--- src/rtl/adat_pkg.sv ---
// -----------------------------------------------------------------------------
// adat_pkg
// Shared constants, state type and a small helper for the ADAT frame
// transmitter.
//   ADAT_FRAME_BITS        bits per ADAT frame on the line
//   ADAT_SYNC_ZEROS        leading zeros of the sync pattern
//   ADAT_CHANNELS          audio channels per frame
//   ADAT_SAMPLE_BITS       transmitted bits per channel sample
//   ADAT_SLOT_BITS         bits per channel slot in the channel buffer
//   ADAT_NIBBLES           nibbles per sample on the line
//   ADAT_NIBBLE_DATA_BITS  data bits per nibble (a separator 1 follows each)
// -----------------------------------------------------------------------------
package adat_pkg;

   localparam int ADAT_FRAME_BITS       = 256;
   localparam int ADAT_SYNC_ZEROS       = 10;
   localparam int ADAT_CHANNELS         = 8;
   localparam int ADAT_SAMPLE_BITS      = 24;
   localparam int ADAT_SLOT_BITS        = 32;
   localparam int ADAT_NIBBLES          = 6;
   localparam int ADAT_NIBBLE_DATA_BITS = ADAT_SAMPLE_BITS / ADAT_NIBBLES;

   typedef enum logic [1:0] {
      IDLE = 2'd0,
      SYNC = 2'd1,
      USER = 2'd2,
      DATA = 2'd3
   } adat_tx_state_t;

   // Sample bit index (MSB first) inside a channel slot from nibble/bit counters.
   function automatic logic [$clog2(ADAT_SLOT_BITS)-1:0] adat_sample_bit(
      input logic [2:0] nib,
      input logic [2:0] nbit
   );
      return {nib, 2'b00} + {2'b00, nbit};
   endfunction

endpackage

--- src/rtl/adat_nrzi_encoder.sv ---
// -----------------------------------------------------------------------------
// adat_nrzi_encoder
// NRZI line coder: a logical 1 toggles the line on a bit tick, a 0 keeps it.
//   clk       system clock
//   rst       asynchronous active-high reset, line forced to 0
//   tick      one-cycle bit strobe
//   data_bit  logical bit to emit on this tick
//   line      NRZI-coded output
// -----------------------------------------------------------------------------
module adat_nrzi_encoder (
   input  logic clk,
   input  logic rst,
   input  logic tick,
   input  logic data_bit,
   output logic line
);

   always_ff @(posedge clk or posedge rst) begin
      if (rst) begin
         line <= 1'b0;
      end else if (tick && data_bit) begin
         line <= ~line;
      end
   end

endmodule

--- src/rtl/adat_frame_transmitter.sv ---
// -----------------------------------------------------------------------------
// adat_frame_transmitter
// Reads 256-bit frames from the receiver's circular channel_buffer and sends
// them as an NRZI ADAT stream, staying one frame behind the writer and
// flagging underrun when the writer has not finished the next frame.
//   clk_i                  system clock
//   rst_i                  asynchronous active-high reset
//   enable_i               start / continue transmission
//   ram_data_i             channel_buffer read data, valid the cycle after the address
//   last_good_frame_idx_i  newest fully written frame slot
//   ram_read_addr_o        channel_buffer read address {frame, channel, bit}
//   adat_running_o         high while frames are being sent
//   underrun_o             one-cycle pulse at an underrun frame boundary
//   adat_o                 NRZI ADAT line
//   state_o                current transmitter state (debug observation)
// Build option: ADAT_MUTE_ON_UNDERRUN_EN -- an underrun frame carries all-zero
// sample data instead of repeating the previous frame's buffer contents.
// -----------------------------------------------------------------------------
module adat_frame_transmitter
   import adat_pkg::*;
#(
   parameter int CIRC_BUF_BITS = 3,
   parameter int BIT_CLK_DIV   = 4
) (
   input  logic                     clk_i,
   input  logic                     rst_i,
   input  logic                     enable_i,
   input  logic                     ram_data_i,
   input  logic [CIRC_BUF_BITS-1:0] last_good_frame_idx_i,
   output logic [CIRC_BUF_BITS+7:0] ram_read_addr_o,
   output logic                     adat_running_o,
   output logic                     underrun_o,
   output logic                     adat_o,
   output adat_tx_state_t           state_o
);

   localparam int DIV_W = $clog2(BIT_CLK_DIV);
`ifdef ADAT_MUTE_ON_UNDERRUN_EN
   localparam logic MUTE_EN = 1'b1;
`else
   localparam logic MUTE_EN = 1'b0;
`endif
   localparam logic [7:0] LAST_POS      = 8'(ADAT_FRAME_BITS - 1);
   localparam logic [7:0] SYNC_ONE_POS  = 8'(ADAT_SYNC_ZEROS);
   localparam logic [7:0] USER_LAST_POS = 8'(ADAT_SYNC_ZEROS + 5);
   localparam logic [2:0] SEP_NBIT      = 3'(ADAT_NIBBLE_DATA_BITS);
   localparam logic [2:0] LAST_NIB      = 3'(ADAT_NIBBLES - 1);
   localparam logic [2:0] LAST_CH       = 3'(ADAT_CHANNELS - 1);

   adat_tx_state_t           state, state_n;
   logic [DIV_W-1:0]         div_cnt;
   logic                     tick;
   logic [7:0]               pos;
   logic [2:0]               ch, nib, nbit;
   logic [2:0]               ch_n, nib_n, nbit_n;
   logic [CIRC_BUF_BITS-1:0] rd_frame, lg_q;
   logic                     lg_valid, lg_changed, start_pend;
   logic                     next_bit_r, fetch, fetch_q, mute_r, cur_bit;
   logic [CIRC_BUF_BITS+7:0] fetch_addr;

   assign tick           = (div_cnt == DIV_W'(BIT_CLK_DIV - 1));
   // lg_valid keeps the first sample after reset from looking like a change.
   assign lg_changed     = lg_valid && (last_good_frame_idx_i != lg_q);
   assign adat_running_o = (state != IDLE);
   assign state_o        = state;

   always_ff @(posedge clk_i or posedge rst_i) begin
      if (rst_i) state <= IDLE;
      else       state <= state_n;
   end

   always_comb begin
      state_n = state;
      case (state)
         IDLE:    if (tick && start_pend)       state_n = SYNC;
         SYNC:    if (tick && pos == SYNC_ONE_POS)  state_n = USER;
         USER:    if (tick && pos == USER_LAST_POS) state_n = DATA;
         DATA:    if (tick && pos == LAST_POS)  state_n = enable_i ? SYNC : IDLE;
         default: state_n = IDLE;
      endcase
   end

   // Counters for the bit after the current one; they wrap to channel 0 at
   // the end of the frame, ready for the next frame's first sample bit.
   always_comb begin
      nbit_n = nbit + 3'd1;
      nib_n  = nib;
      ch_n   = ch;
      if (nbit == SEP_NBIT) begin
         nbit_n = '0;
         if (nib == LAST_NIB) begin
            nib_n = '0;
            ch_n  = (ch == LAST_CH) ? '0 : ch + 3'd1;
         end else begin
            nib_n = nib + 3'd1;
         end
      end
   end

   always_comb begin
      cur_bit = 1'b0;
      case (state)
         SYNC:    cur_bit = (pos == SYNC_ONE_POS);
         USER:    cur_bit = (pos == USER_LAST_POS);
         DATA:    cur_bit = (nbit == SEP_NBIT) | (next_bit_r & ~mute_r);
         default: cur_bit = 1'b0;
      endcase
   end

   // Address of the next bit, issued one bit period ahead so the registered
   // read data is in next_bit_r by the following tick.
   always_comb begin
      fetch      = 1'b0;
      fetch_addr = {rd_frame, 8'd0};
      if (!mute_r) begin
         if (state == USER && pos == USER_LAST_POS) begin
            fetch = 1'b1;
         end else if (state == DATA && pos != LAST_POS && nbit_n != SEP_NBIT) begin
            fetch      = 1'b1;
            fetch_addr = {rd_frame, ch_n, adat_sample_bit(nib_n, nbit_n)};
         end
      end
   end

   always_ff @(posedge clk_i or posedge rst_i) begin
      if (rst_i) begin
         div_cnt         <= '0;
         pos             <= '0;
         ch              <= '0;
         nib             <= '0;
         nbit            <= '0;
         rd_frame        <= '0;
         lg_q            <= '0;
         lg_valid        <= 1'b0;
         start_pend      <= 1'b0;
         next_bit_r      <= 1'b0;
         fetch_q         <= 1'b0;
         mute_r          <= 1'b0;
         underrun_o      <= 1'b0;
         ram_read_addr_o <= '0;
      end else begin
         div_cnt    <= tick ? '0 : div_cnt + DIV_W'(1);
         lg_q       <= last_good_frame_idx_i;
         lg_valid   <= 1'b1;
         fetch_q    <= tick & fetch;
         underrun_o <= 1'b0;
         if (fetch_q) next_bit_r <= ram_data_i;

         if (state == IDLE) begin
            pos    <= '0;
            ch     <= '0;
            nib    <= '0;
            nbit   <= '0;
            mute_r <= 1'b0;
            if (enable_i && lg_changed) rd_frame <= last_good_frame_idx_i;
            if (tick && start_pend)          start_pend <= 1'b0;
            else if (enable_i && lg_changed) start_pend <= 1'b1;
         end else if (tick) begin
            pos <= pos + 8'd1;
            if (state == DATA) begin
               ch   <= ch_n;
               nib  <= nib_n;
               nbit <= nbit_n;
            end
            if (fetch) ram_read_addr_o <= fetch_addr;
            // Live last_good is compared so a same-cycle update counts.
            if (pos == LAST_POS && enable_i) begin
               if (rd_frame == last_good_frame_idx_i) begin
                  underrun_o <= 1'b1;
                  mute_r     <= MUTE_EN;
               end else begin
                  rd_frame   <= rd_frame + CIRC_BUF_BITS'(1);
                  mute_r     <= 1'b0;
               end
            end
         end
      end
   end

   adat_nrzi_encoder u_nrzi (
      .clk      (clk_i),
      .rst      (rst_i),
      .tick     (tick && (state != IDLE)),
      .data_bit (cur_bit),
      .line     (adat_o)
   );

endmodule

--- config.mk ---
export PLATFORM = asap7
export DESIGN_NAME = adat_frame_transmitter
export DESIGN_NICKNAME = d
export VERILOG_FILES = /design/src/rtl/adat_pkg.sv /design/src/rtl/adat_nrzi_encoder.sv /design/src/rtl/adat_frame_transmitter.sv
export SDC_FILE = /design/constraint.sdc
export NUM_CORES = 1
export LEC_CHECK = 0
export BUFFER_PORTS_ARGS = -buffer_cell BUFx2_ASAP7_75t_R
export CAP_MARGIN = 5
export CORE_ASPECT_RATIO = 0.5
export CORE_MARGIN = 1
export CORE_UTILIZATION = 66
export CORNER = TC
export CTS_BUF_LIST = BUFx8_ASAP7_75t_R
export CTS_CLUSTER_DIAMETER = 20
export CTS_CLUSTER_SIZE = 28
export DETAILED_ROUTE_END_ITERATION = 12
export GPL_TIMING_DRIVEN = 0
export PLACE_DENSITY_LB_ADDON = 0.05
export SLEW_MARGIN = 20
export SYNTH_ARGS = -nofsm -noshare
export SYNTH_HDL_FRONTEND = slang
export SYNTH_SLANG_ARGS = --single-unit
--- constraint.sdc ---
# times in ps, capacitances in fF
create_clock -name clk_i -period 550 [get_ports clk_i]
set_input_delay 82.5 -clock clk_i [delete_from_list [all_inputs] [get_ports clk_i]]
set_output_delay 82.5 -clock clk_i [all_outputs]
set_load 1 [all_outputs]
==> flow_summary.yaml, run 1 <==
outcome:
  outcome: "complete, no violations"
power:
  p_seq_frac: 0.407
  p_int_uw: 173
  power_frac_comb: 0.352
  clock_power_share: 0.241
  ir_drop_uv: 2380
  power_density_nw_per_um2: 6630
  switchingPower_uw: 94.0
  power_uw: 267
  leakagePower_uw: 0.0306
  p_sw_frac: 0.352
global_routing:
  grt-ovfl-total: 0
  grt_pass1_vias: 2186
  grt_pass1_wl_mm: 1.02
  track_usage: 0.0913
  use_m3: 0.181
  m4_usage: 0.0276
  top_usage_layer: "M2"
  grt_max_degree: 25
  grtUsagem2: 0.217
synth:
  yosysUniqueCellTypes: 34
  syn_area_per_cell_um2: 0.151
  synthTopCellsByArea: "DFFASRHQNx1, OAI21x1, XOR2x2, AO21x1, INVx1"
  synth_top_area_frac: 0.486
  synth_area_um2: 34.4
  yosysWarnings: 1
  synthCells: 227
  ys_ff_latch: 44
  yosysTopAreaCell: "DFFASRHQNx1"
  yosysSeqAreaShare: 0.486
routing:
  initialDrtViolationCount: 50
  dr_wl_m4_um: 73
  via_per_inst: 6.86
  wl_m3_um: 288
  postRouteAntennaNets: 0
  avgRoutedWirePerCell_um: 1.75
  drt-pass1-iter-count: 3
  drt-m2-wl_um: 215
  vias: 2320
  drc_errors: 0
  routed_wl_um: 593
worst_setup_path:
  r2r_start: "pos[0]"
  worstPathRequired_ps: 468
  crit_start: "state_o[0]"
  crit_type: "reg2out"
  crit_path_cell_trace: "AND2x4 > INVx1 > BUFx2 > BUFx2"
  startpoint_type: "flip-flop"
  cp_max_fo: 10
  crit_arrival_ps: 272
  endpoint_kind: "primary output"
  cp_common_cell: "BUFx2"
  max_stage_delay_ps: 80
  cpMaxStageDelayCell: "DFFASRHQNx1"
cells_and_area:
  finalNonFillerCells: 338
  nFillCells: 244
  design_area_um2: 40.3
  synthToLayoutAreaGrowth_pct: 17.2
  ff_latch_area_um2: 16.7
  diodes: 0
  nNetsFinal: 308
  drive_above_1_share: 0.291
  multiInputGateArea_um2: 15.7
clock_network:
  clkSlewWorstSetupHoldPaths_ps: 16
  cts_resized: 0
  cts_tree: "done"
  clock-sinks: 44
  cts_setup_buffers: 0
  ctsLongestPathBuffers: 2
  hold_buffers: 0
  cts_htree_levels: 2
  clkLatencyLatePin_ps: 48
  cts_buffers: 5
  root_buffer: "BUFx8"
die:
  die_h_um: 7.10
  initial_core_util: 0.696
  fp.dieArea_um2: 86.6
  core_area_um2: 49.3
  rows: 18
  ios: 23
  die_x_um: 12.2
timing:
  fin_crit_ps: 355
  tightest_slew_ps: 110
  worst_hold_slack_ps: 41.6
  hold_viol: 0
  fin_tns_setup_ps: 0
  relSlewSlack: 0.657
  period_share: 0.645
  report.final.setup_viol: 0
  rsz0062_at_grt: "no"
  finalClockSkew_ps: 2.77
  drv_slew: 0
  max_freq_mhz: 2820
min_path:
  hold_class: "in2reg"
  hold_start: "last_good_frame_idx_i[2]"
placement:
  place_area_um2: 39.2
  dpl.cell_count: 330
  dp_hpwl_um: 441
  gp_congestion: 0.499
  port_buffers: 22
job:
  maxCapViolations: 0
==> sequential cells by signal (all words and copies together), names as in the netlist, 2 cells and up <==
signal and cells:
state_o 2, nib 3, ch 3, rd_frame 3, lg_q 3, nbit 3
div_cnt 2, ram_read_addr_o 11, pos 8
==> through the flow <==
| step | util | setup slack, ps |
|---|---|---|
| detailed placement | 0.795 | 251 |
| floorplan | - | 268 |
| global placement | 0.789 | 253 |
| CTS | 0.816 | 198 |
| global route | 0.816 | 189 |
| finish | 0.816 | 195 |
==> power by group through the flow <==
stage / clock network (uW) / registers [uW] / logic (uW)
global route: 68.5 / 110 / 99.0
CTS: 64.6 / 108 / 94.0
detailed placement: 0 / 110 / 93.5
floorplan: 0 / 108 / 76.6
finish: 64.4 / 109 / 94.0
global placement: 0 / 110 / 91.6
==> metal layers <==
metal  share of wire  vias to the layer above
M4              0.12                       19
M7                 0                        -
M3              0.49                      163
M5             0.025                        0
M2              0.36                     1251
M1                 -                      887
M6                 0                        0
==> kinds of logic after synthesis <==
logic type             Yosys count  share of synthesized area
AO/OA/AOI/OAI                   57                      0.183
AND/OR/NAND/NOR                 73                      0.202
XOR/XNOR                        15                     0.0705
other                            1                    0.00127
buffers and inverters           37                     0.0573
flip-flops                      44                      0.486
==> worst paths after layout <==
| check | to | slack (ps) | cells after the start |
|---|---|---|---|
| worst max register to register | ram_read_addr_o[8] | 249 | 7 |
| min in group asynchronous | ram_read_addr_o[10] | 56 | 2 |
| worst min-delay path | lg_q[2] | 42 | 1 |
| worst min register to register | ram_read_addr_o[7] | 58 | 1 |
| worst max-delay path | adat_running_o | 195 | 4 |
| max in group asynchronous | pos[4] | 423 | 3 |
==> cell usage in the layout (no fill, tap or decap), types with 2 or more instances in the layout <==
| cell | netlist | final |
|---|---|---|
| XNOR2x2 | 6 | 6 |
| BUFx2 | 4 | 26 |
| AOI21x1 | 2 | 2 |
| AND5x1 | 3 | 3 |
| AND3x1 | 12 | 12 |
| BUFx3 | 4 | 4 |
| AND2x2 | 7 | 7 |
| XOR2x2 | 8 | 8 |
| AND2x4 | 2 | 2 |
| BUFx8 | 0 | 5 |
| OR3x1 | 9 | 9 |
| OR5x1 | 6 | 6 |
| OAI21x1 | 11 | 11 |
| AO32x1 | 9 | 9 |
| OR4x1 | 2 | 2 |
| INVx2 | 0 | 2 |
| OR2x2 | 7 | 7 |
| AND4x1 | 2 | 2 |
| OA21x2 | 11 | 11 |
| DFFASRHQNx1 | 44 | 44 |
| AO21x1 | 14 | 14 |
| OAI22x1 | 5 | 5 |
| TIEHIx1 | 1 | 45 |
| NOR2x1 | 6 | 6 |
| INVx1 | 28 | 28 |
| NAND2x1 | 14 | 14 |
==> cells in the mapped netlist <==
master       instances
NOR2x1               6
AO32x1               9
NAND2x1             14
XOR2x2               8
AO21x2               1
AND4x1               2
OR4x1                2
TIEHIx1              1
AND5x1               3
BUFx3                4
AND3x1              12
NAND2x2              1
INVx1               28
BUFx2                4
AND2x2               7
AND2x4               2
OR5x1                6
XNOR2x2              6
AO22x2               1
AOI22x1              1
OR3x1                9
OAI22x1              5
OAI21x1             11
INVx5                1
OR2x4                1
OA211x2              1
XNOR2x1              1
OA21x2              11
AOI21x1              2
OA22x2               1
DFFASRHQNx1         44
OR2x2                7
AO21x1              14
OR4x2                1
==> critical path, delay by kind of cell, from the launching register on <==
family        cells  cell delay [ps]
buf+inv           3              104
flops             1               80
simple gates      1               38
==> cell type report <==
cell class                 instances  share of cell area
tie                               45              0.0489
buffer                             8              0.0159
timing repair buffer              23              0.0464
tap                               36              0.0261
sequential                        44               0.414
multi-input combinational        145               0.389
clock inverter                     3             0.00435
clock buffer                       5              0.0217
inverter                          29              0.0333
Power figures use the tool's default switching activity.
==> run 2, diff against run 1 <==
- ABC_AREA: unset -> 1
- CORE_UTILIZATION: 66 -> 62
- clock period: 550 -> 350 ps (I/O delays scaled with it)
==> run 2 against run 1 <==
Net effect:
- synthesized cell count is 13% higher
- first-iteration DRC count is 50% lower
- critical path depth is 1 higher
- combinational power is 87% lower
- critical path type unchanged
- highest routed layer unchanged
==> flow_summary.yaml, run 2 <==
worst_setup_path:
  crit_family: "buffers and inverters"
  reg2regPathDepth: 9
  rr_endpoint: "ram_read_addr_o[8]"
  cp_common_cell: "BUFx2"
  crit_type: "reg2out"
  cp_max_fo: 10
  path_depth: 5
  critical_path_buf_inv_count: 4
  r2r_setup_slack_ps: 72
  startpoint_type: "flip-flop"
  max_stage_delay_ps: 61
  crit_start: "state_o[1]"
  r2r_start: "pos[0]"
  cpMaxStageDelayCell: "DFFASRHQNx1"
  endpoint_kind: "primary output"
  crit_path_cell_trace: "BUFx6f > AND2x4 > INVx1 > BUFx2 > BUFx2"
  crit_arrival_ps: 243
  worstPathRequired_ps: 298
placement:
  port_buffers: 22
  gp_congestion: 0.545
  dpl_worst_slack_ps: 68.1
  dp_hpwl_um: 471
clock_network:
  clkLatencyLatePin_ps: 49
  ctsLongestPathBuffers: 2
  cts_resized: 0
  cts_htree_levels: 2
  cts_tree: "done"
  cts_buffers: 5
  hold_buffers: 0
  cts_setup_buffers: 0
  clock-sinks: 44
  clkSlewWorstSetupHoldPaths_ps: 17
  root_buffer: "BUFx8"
timing:
  period_share: 0.845
  fin_tns_setup_ps: 0
  max_freq_mhz: 3380
  relSlewSlack: 0.723
  drv_slew: 0
  rsz0062_at_grt: "no"
  fin_crit_ps: 296
  finalClockSkew_ps: 2.57
  report.final.setup_viol: 0
  tightest_slew_ps: 88.6
  hold_viol: 0
  timing.final.ws_setup_ps: 54.3
synth:
  synth_top_area_frac: 0.436
  ys_ff_latch: 44
  yosysSeqAreaShare: 0.436
  synthTopCellsByCount: "DFFASRHQNx1, INVx1, NAND2x1"
  synthCells: 256
  yosysMostFrequentCell: "DFFASRHQNx1"
  yosysUniqueCellTypes: 33
  synthTopCellsByArea: "DFFASRHQNx1, OAI21x1, NAND2x1, XOR2x2, INVx1"
  syn_area_per_cell_um2: 0.149
  yosysTopAreaCell: "DFFASRHQNx1"
  yosysWarnings: 1
  async_flop_share: 1.00
  synth_ff_type: "DFFASRHQNx1"
  synth_area_um2: 38.2
power:
  ir_drop_uv: 4400
  power_density_nw_per_um2: 5050
  switchingPower_uw: 59.3
  p_int_uw: 166
  leakagePower_uw: 0.0382
  clock_power_share: 0.530
  p_seq_frac: 0.413
  power_frac_comb: 0.056
  p_sw_frac: 0.263
routing:
  postRouteAntennaNets: 0
  wl_m3_um: 307
  dr_wl_m4_um: 54
  drt-m2-wl_um: 237
  drt-pass1-iter-count: 2
  routed_wl_um: 612
  via_per_inst: 6.42
  drc_errors: 0
  vias: 2380
  highest_layer: "M5"
  initialDrtViolationCount: 25
  avgRoutedWirePerCell_um: 1.65
min_path:
  min_to: "lg_q[1]"
  hold_start: "last_good_frame_idx_i[1]"
  hold_class: "in2reg"
  hold_depth: 1
cells_and_area:
  synthToLayoutAreaGrowth_pct: 16.5
  nNetsFinal: 337
  final_common_cell: "TIEHIx1"
  diodes: 0
  multiInputGateArea_um2: 18.2
  nFillCells: 308
  largest-register: "ram_read_addr_o"
  drive_above_1_share: 0.263
  ff_latch_area_um2: 16.7
  largest_reg_flops: 11
  reg_top3: "ram_read_addr_o (11), pos (8)"
  mostFrequentLayoutCells: "TIEHIx1, DFFASRHQNx1, INVx1"
die:
  fp.dieArea_um2: 99.0
  ios: 23
  rows: 20
  initial_core_util: 0.640
  core_area_um2: 59.8
  die_h_um: 7.55
  die_x_um: 13.1
global_routing:
  grt_max_degree: 27
  grt_pass1_vias: 2265
  grt-ovfl-total: 0
  track_usage: 0.0838
  grt_pass1_wl_mm: 1.06
outcome:
  outcome: "complete, no violations"
job:
  maxCapViolations: 0
## run 2: cell count changes after synthesis, sizes merged, moves of 5 or more
cell / delta
AO32: -6
INV: +14
NAND2: +19
NAND3: +5
NOR2: +12
OA21: -5
OAI21: +14
OR2: -8
OR3: -7
OR5: -6
## run 2: metrics by stage
stage	hold WS [ps]	std cells	cell area (um^2)	util	power, uW
floorplan	42.1	300	40.2	-	104
global placement	55.4	362	42.9	0.718	107
detailed placement	56.1	363	43.3	0.724	108
CTS	10.4	371	44.6	0.746	226
global route	9.76	371	44.6	0.746	231
finish	10.7	371	44.6	0.746	225
## run 2: cell families after synthesis
group | Yosys count | share of synthesized area
compound gates | 61 | 0.183
xor+xnor | 16 | 0.0671
buf+inv | 53 | 0.0862
flops | 44 | 0.436
other cells | 1 | 0.00114
simple gates | 81 | 0.226
## run 2: how the worst max path moves through the flow
stage                         end  slack, ps
3_3_place_gp   ram_read_addr_o[8]         71
2_1_floorplan  ram_read_addr_o[8]         85
6_report           adat_running_o         54
4_1_cts            adat_running_o         54
5_1_grt            adat_running_o         46
3_5_place_dp   ram_read_addr_o[8]         68
## run 2: power groups by stage
stage / Sequential (uW) / Clock (uW) / Combinational (uW)
after global routing: 93.0 / 125 / 13.5
after floorplan: 95.5 / 0 / 8.64
after CTS: 93.1 / 121 / 12.5
after global placement: 95.6 / 0 / 11.1
after detailed placement: 95.5 / 0 / 12.5
final: 93.1 / 119 / 12.6
## run 2: area by class of cell
class | count | share of cell area
multi-input cells | 158 | 0.409
plain buffers | 10 | 0.0275
well taps | 40 | 0.0262
tie cells | 45 | 0.0442
clock buffers | 7 | 0.0275
clock inverters | 1 | 0.00164
repair buffers | 23 | 0.0432
inverters | 43 | 0.0468
flip-flops and latches | 44 | 0.374
## run 2: metal layers
metal | up-vias | GRT usage
M3 | 125 | 0.166
M2 | 1319 | 0.197
M7 | - | 0
M6 | 0 | 0
M4 | 20 | 0.0314
M5 | 0 | 0.0183
M1 | 916 | -
## run 2: worst reg2reg max path, delay by kind of cell (launching register included)
| kind | cells | stage delay (ps) |
|---|---|---|
| buf+inv | 2 | 45 |
| simple gates | 6 | 130 |
| compound gates | 1 | 7 |
| flops | 1 | 78 |
==> run 3, diff against run 2 <==
- clock period: 350 -> 275 ps (I/O delays scaled with it)
==> run 3 against run 2 <==
Net effect:
- first-iteration DRC count grew 72%
- utilization grew 1.9 points
- sequential share of layout area down 0.91 points
- largest power group unchanged
==> flow_summary.yaml, run 3 (synthesis gave the netlist of run 2 again) <==
placement:
  port_buffers: 22
  gp_congestion: 0.545
  dp_hpwl_um: 471
  dpl_worst_slack_ps: -6.93
global_routing:
  grt_pass1_wl_mm: 1.07
  grt_pass1_vias: 2302
  track_usage: 0.0843
  grt_max_degree: 27
  grt-ovfl-total: 0
clock_network:
  clock-sinks: 44
  ctsLongestPathBuffers: 2
  root_buffer: "BUFx8"
  cts_tree: "done"
  cts_buffers: 5
  clkSlewWorstSetupHoldPaths_ps: 17
  cts_htree_levels: 2
  clkLatencyLatePin_ps: 49
power:
  power_frac_comb: 0.059
  p_seq_frac: 0.413
  power_uw: 287
  clock_power_share: 0.529
  ir_drop_uv: 5580
  switchingPower_uw: 75.5
  leakagePower_uw: 0.0407
  p_sw_frac: 0.263
  p_int_uw: 211
  power_density_nw_per_um2: 6280
worst_setup_path:
  worstPathRequired_ps: 307
  cp_max_fo: 10
  cpMaxStageDelayCell: "DFFASRHQNx1"
  crit_path_cell_trace: "NOR2x2 > INVx2 > OR4x2 > NAND2x2 > BUFx12f > NAND2x2 > OAI21x1"
  cp_common_cell: "NAND2x2"
  crit_arrival_ps: 299
  endpoint_kind: "flip-flop"
  critical_path_buf_inv_count: 2
  crit_type: "reg2reg"
  max_stage_delay_ps: 74
  crit_family: "simple AND/OR/NAND/NOR gates"
  startpoint_type: "flip-flop"
timing:
  hold_viol: 0
  fin_tns_setup_ps: 0
  timing.final.ws_setup_ps: 8.66
  drv_slew: 0
  max_freq_mhz: 3750
  worst_hold_slack_ps: 10.1
  report.final.setup_viol: 0
  relSlewSlack: 0.722
  finalClockSkew_ps: 3.00
  rsz0062_at_grt: "yes"
  tightest_slew_ps: 89.1
  fin_crit_ps: 266
  period_share: 0.969
cells_and_area:
  diodes: 0
  nNetsFinal: 349
  largest-register: "ram_read_addr_o"
  reg_top3: "ram_read_addr_o (11), pos (8)"
  final_common_cell: "TIEHIx1"
  mostFrequentLayoutCells: "TIEHIx1, DFFASRHQNx1, INVx1"
  drive_above_1_share: 0.294
  largest_reg_flops: 11
  synthToLayoutAreaGrowth_pct: 19.4
  fin_util: 0.764
die:
  initial_core_util: 0.640
  die_h_um: 7.55
  ios: 23
  core_area_um2: 59.8
  fp.dieArea_um2: 99.0
  rows: 20
  die_x_um: 13.1
routing:
  drt-m2-wl_um: 249
  wl_m3_um: 317
  routed_wl_um: 625
  avgRoutedWirePerCell_um: 1.63
  drc_errors: 0
  vias: 2429
  initialDrtViolationCount: 43
  via_per_inst: 6.34
  postRouteAntennaNets: 0
  drt-pass1-iter-count: 4
  dr_wl_m4_um: 45
outcome:
  outcome: "complete, no violations"
job:
  maxCapViolations: 0
min_path:
  hold_class: "in2async"
-- run 3: changes by cell type in the layout (fill, tap and decap cells not counted), sizes merged --
| cell | change |
|---|---|
| BUF | +12 |
-- run 3: power groups by stage --
| stage | registers [uW] | logic (uW) | clock network [uW] |
|---|---|---|---|
| 2_1_floorplan | 122 | 11.0 | 0 |
| 3_3_place_gp | 122 | 14.2 | 0 |
| 3_5_place_dp | 122 | 15.9 | 0 |
| 4_1_cts | 118 | 16.6 | 154 |
| 5_1_grt | 118 | 18.0 | 159 |
| 6_report | 118 | 16.8 | 152 |
-- run 3: final timing paths --
check	startpoint	to	slack, ps	cells after the start
max in group asynchronous	rst_i	pos[1]	194	3
setup / recovery	div_cnt[0]	ram_read_addr_o[8]	9	7
hold / removal	rst_i	ram_read_addr_o[2]	10	2
setup reg to reg	div_cnt[0]	ram_read_addr_o[8]	9	7
min in group clk_i	ram_data_i	next_bit_r	16	2
hold reg to reg	ram_read_addr_o[5]	ram_read_addr_o[5]	56	1
-- run 3: what timing repair did --
action	CTS	global route
endpoints found under the hold margin	3	0
hold buffers	3	0
setup buffers	2	7
pin swaps	0	0
resized for setup	2	2
setup endpoints to repair	4	9
-- run 3: area by class of cell --
class                      count  area (um^2)
inverter                      43         2.11
fill                         303         14.1
buffer                        10         1.30
tap                           40         1.17
timing repair buffer          35         2.93
clock buffer                   7         1.22
sequential                    44         16.7
multi-input combinational    158         18.2
tie                           45         1.97
clock inverter                 1       0.0729
-- run 3: per-stage QoR --
| stage | cell area [um^2] | instances |
|---|---|---|
| 2_1_floorplan | 40.2 | 300 |
| 3_3_place_gp | 42.9 | 362 |
| 3_5_place_dp | 43.3 | 363 |
| 4_1_cts | 45.0 | 376 |
| 5_1_grt | 45.7 | 383 |
| 6_report | 45.7 | 383 |
-- run 3: metal layers --
layer	vias up	global-route usage	part of all wire
M7	-	0	0
M6	0	0	0
M5	0	0.0183	0.019
M4	20	0.0301	0.072
M3	114	0.168	0.51
M2	1355	0.198	0.40
M1	940	-	-
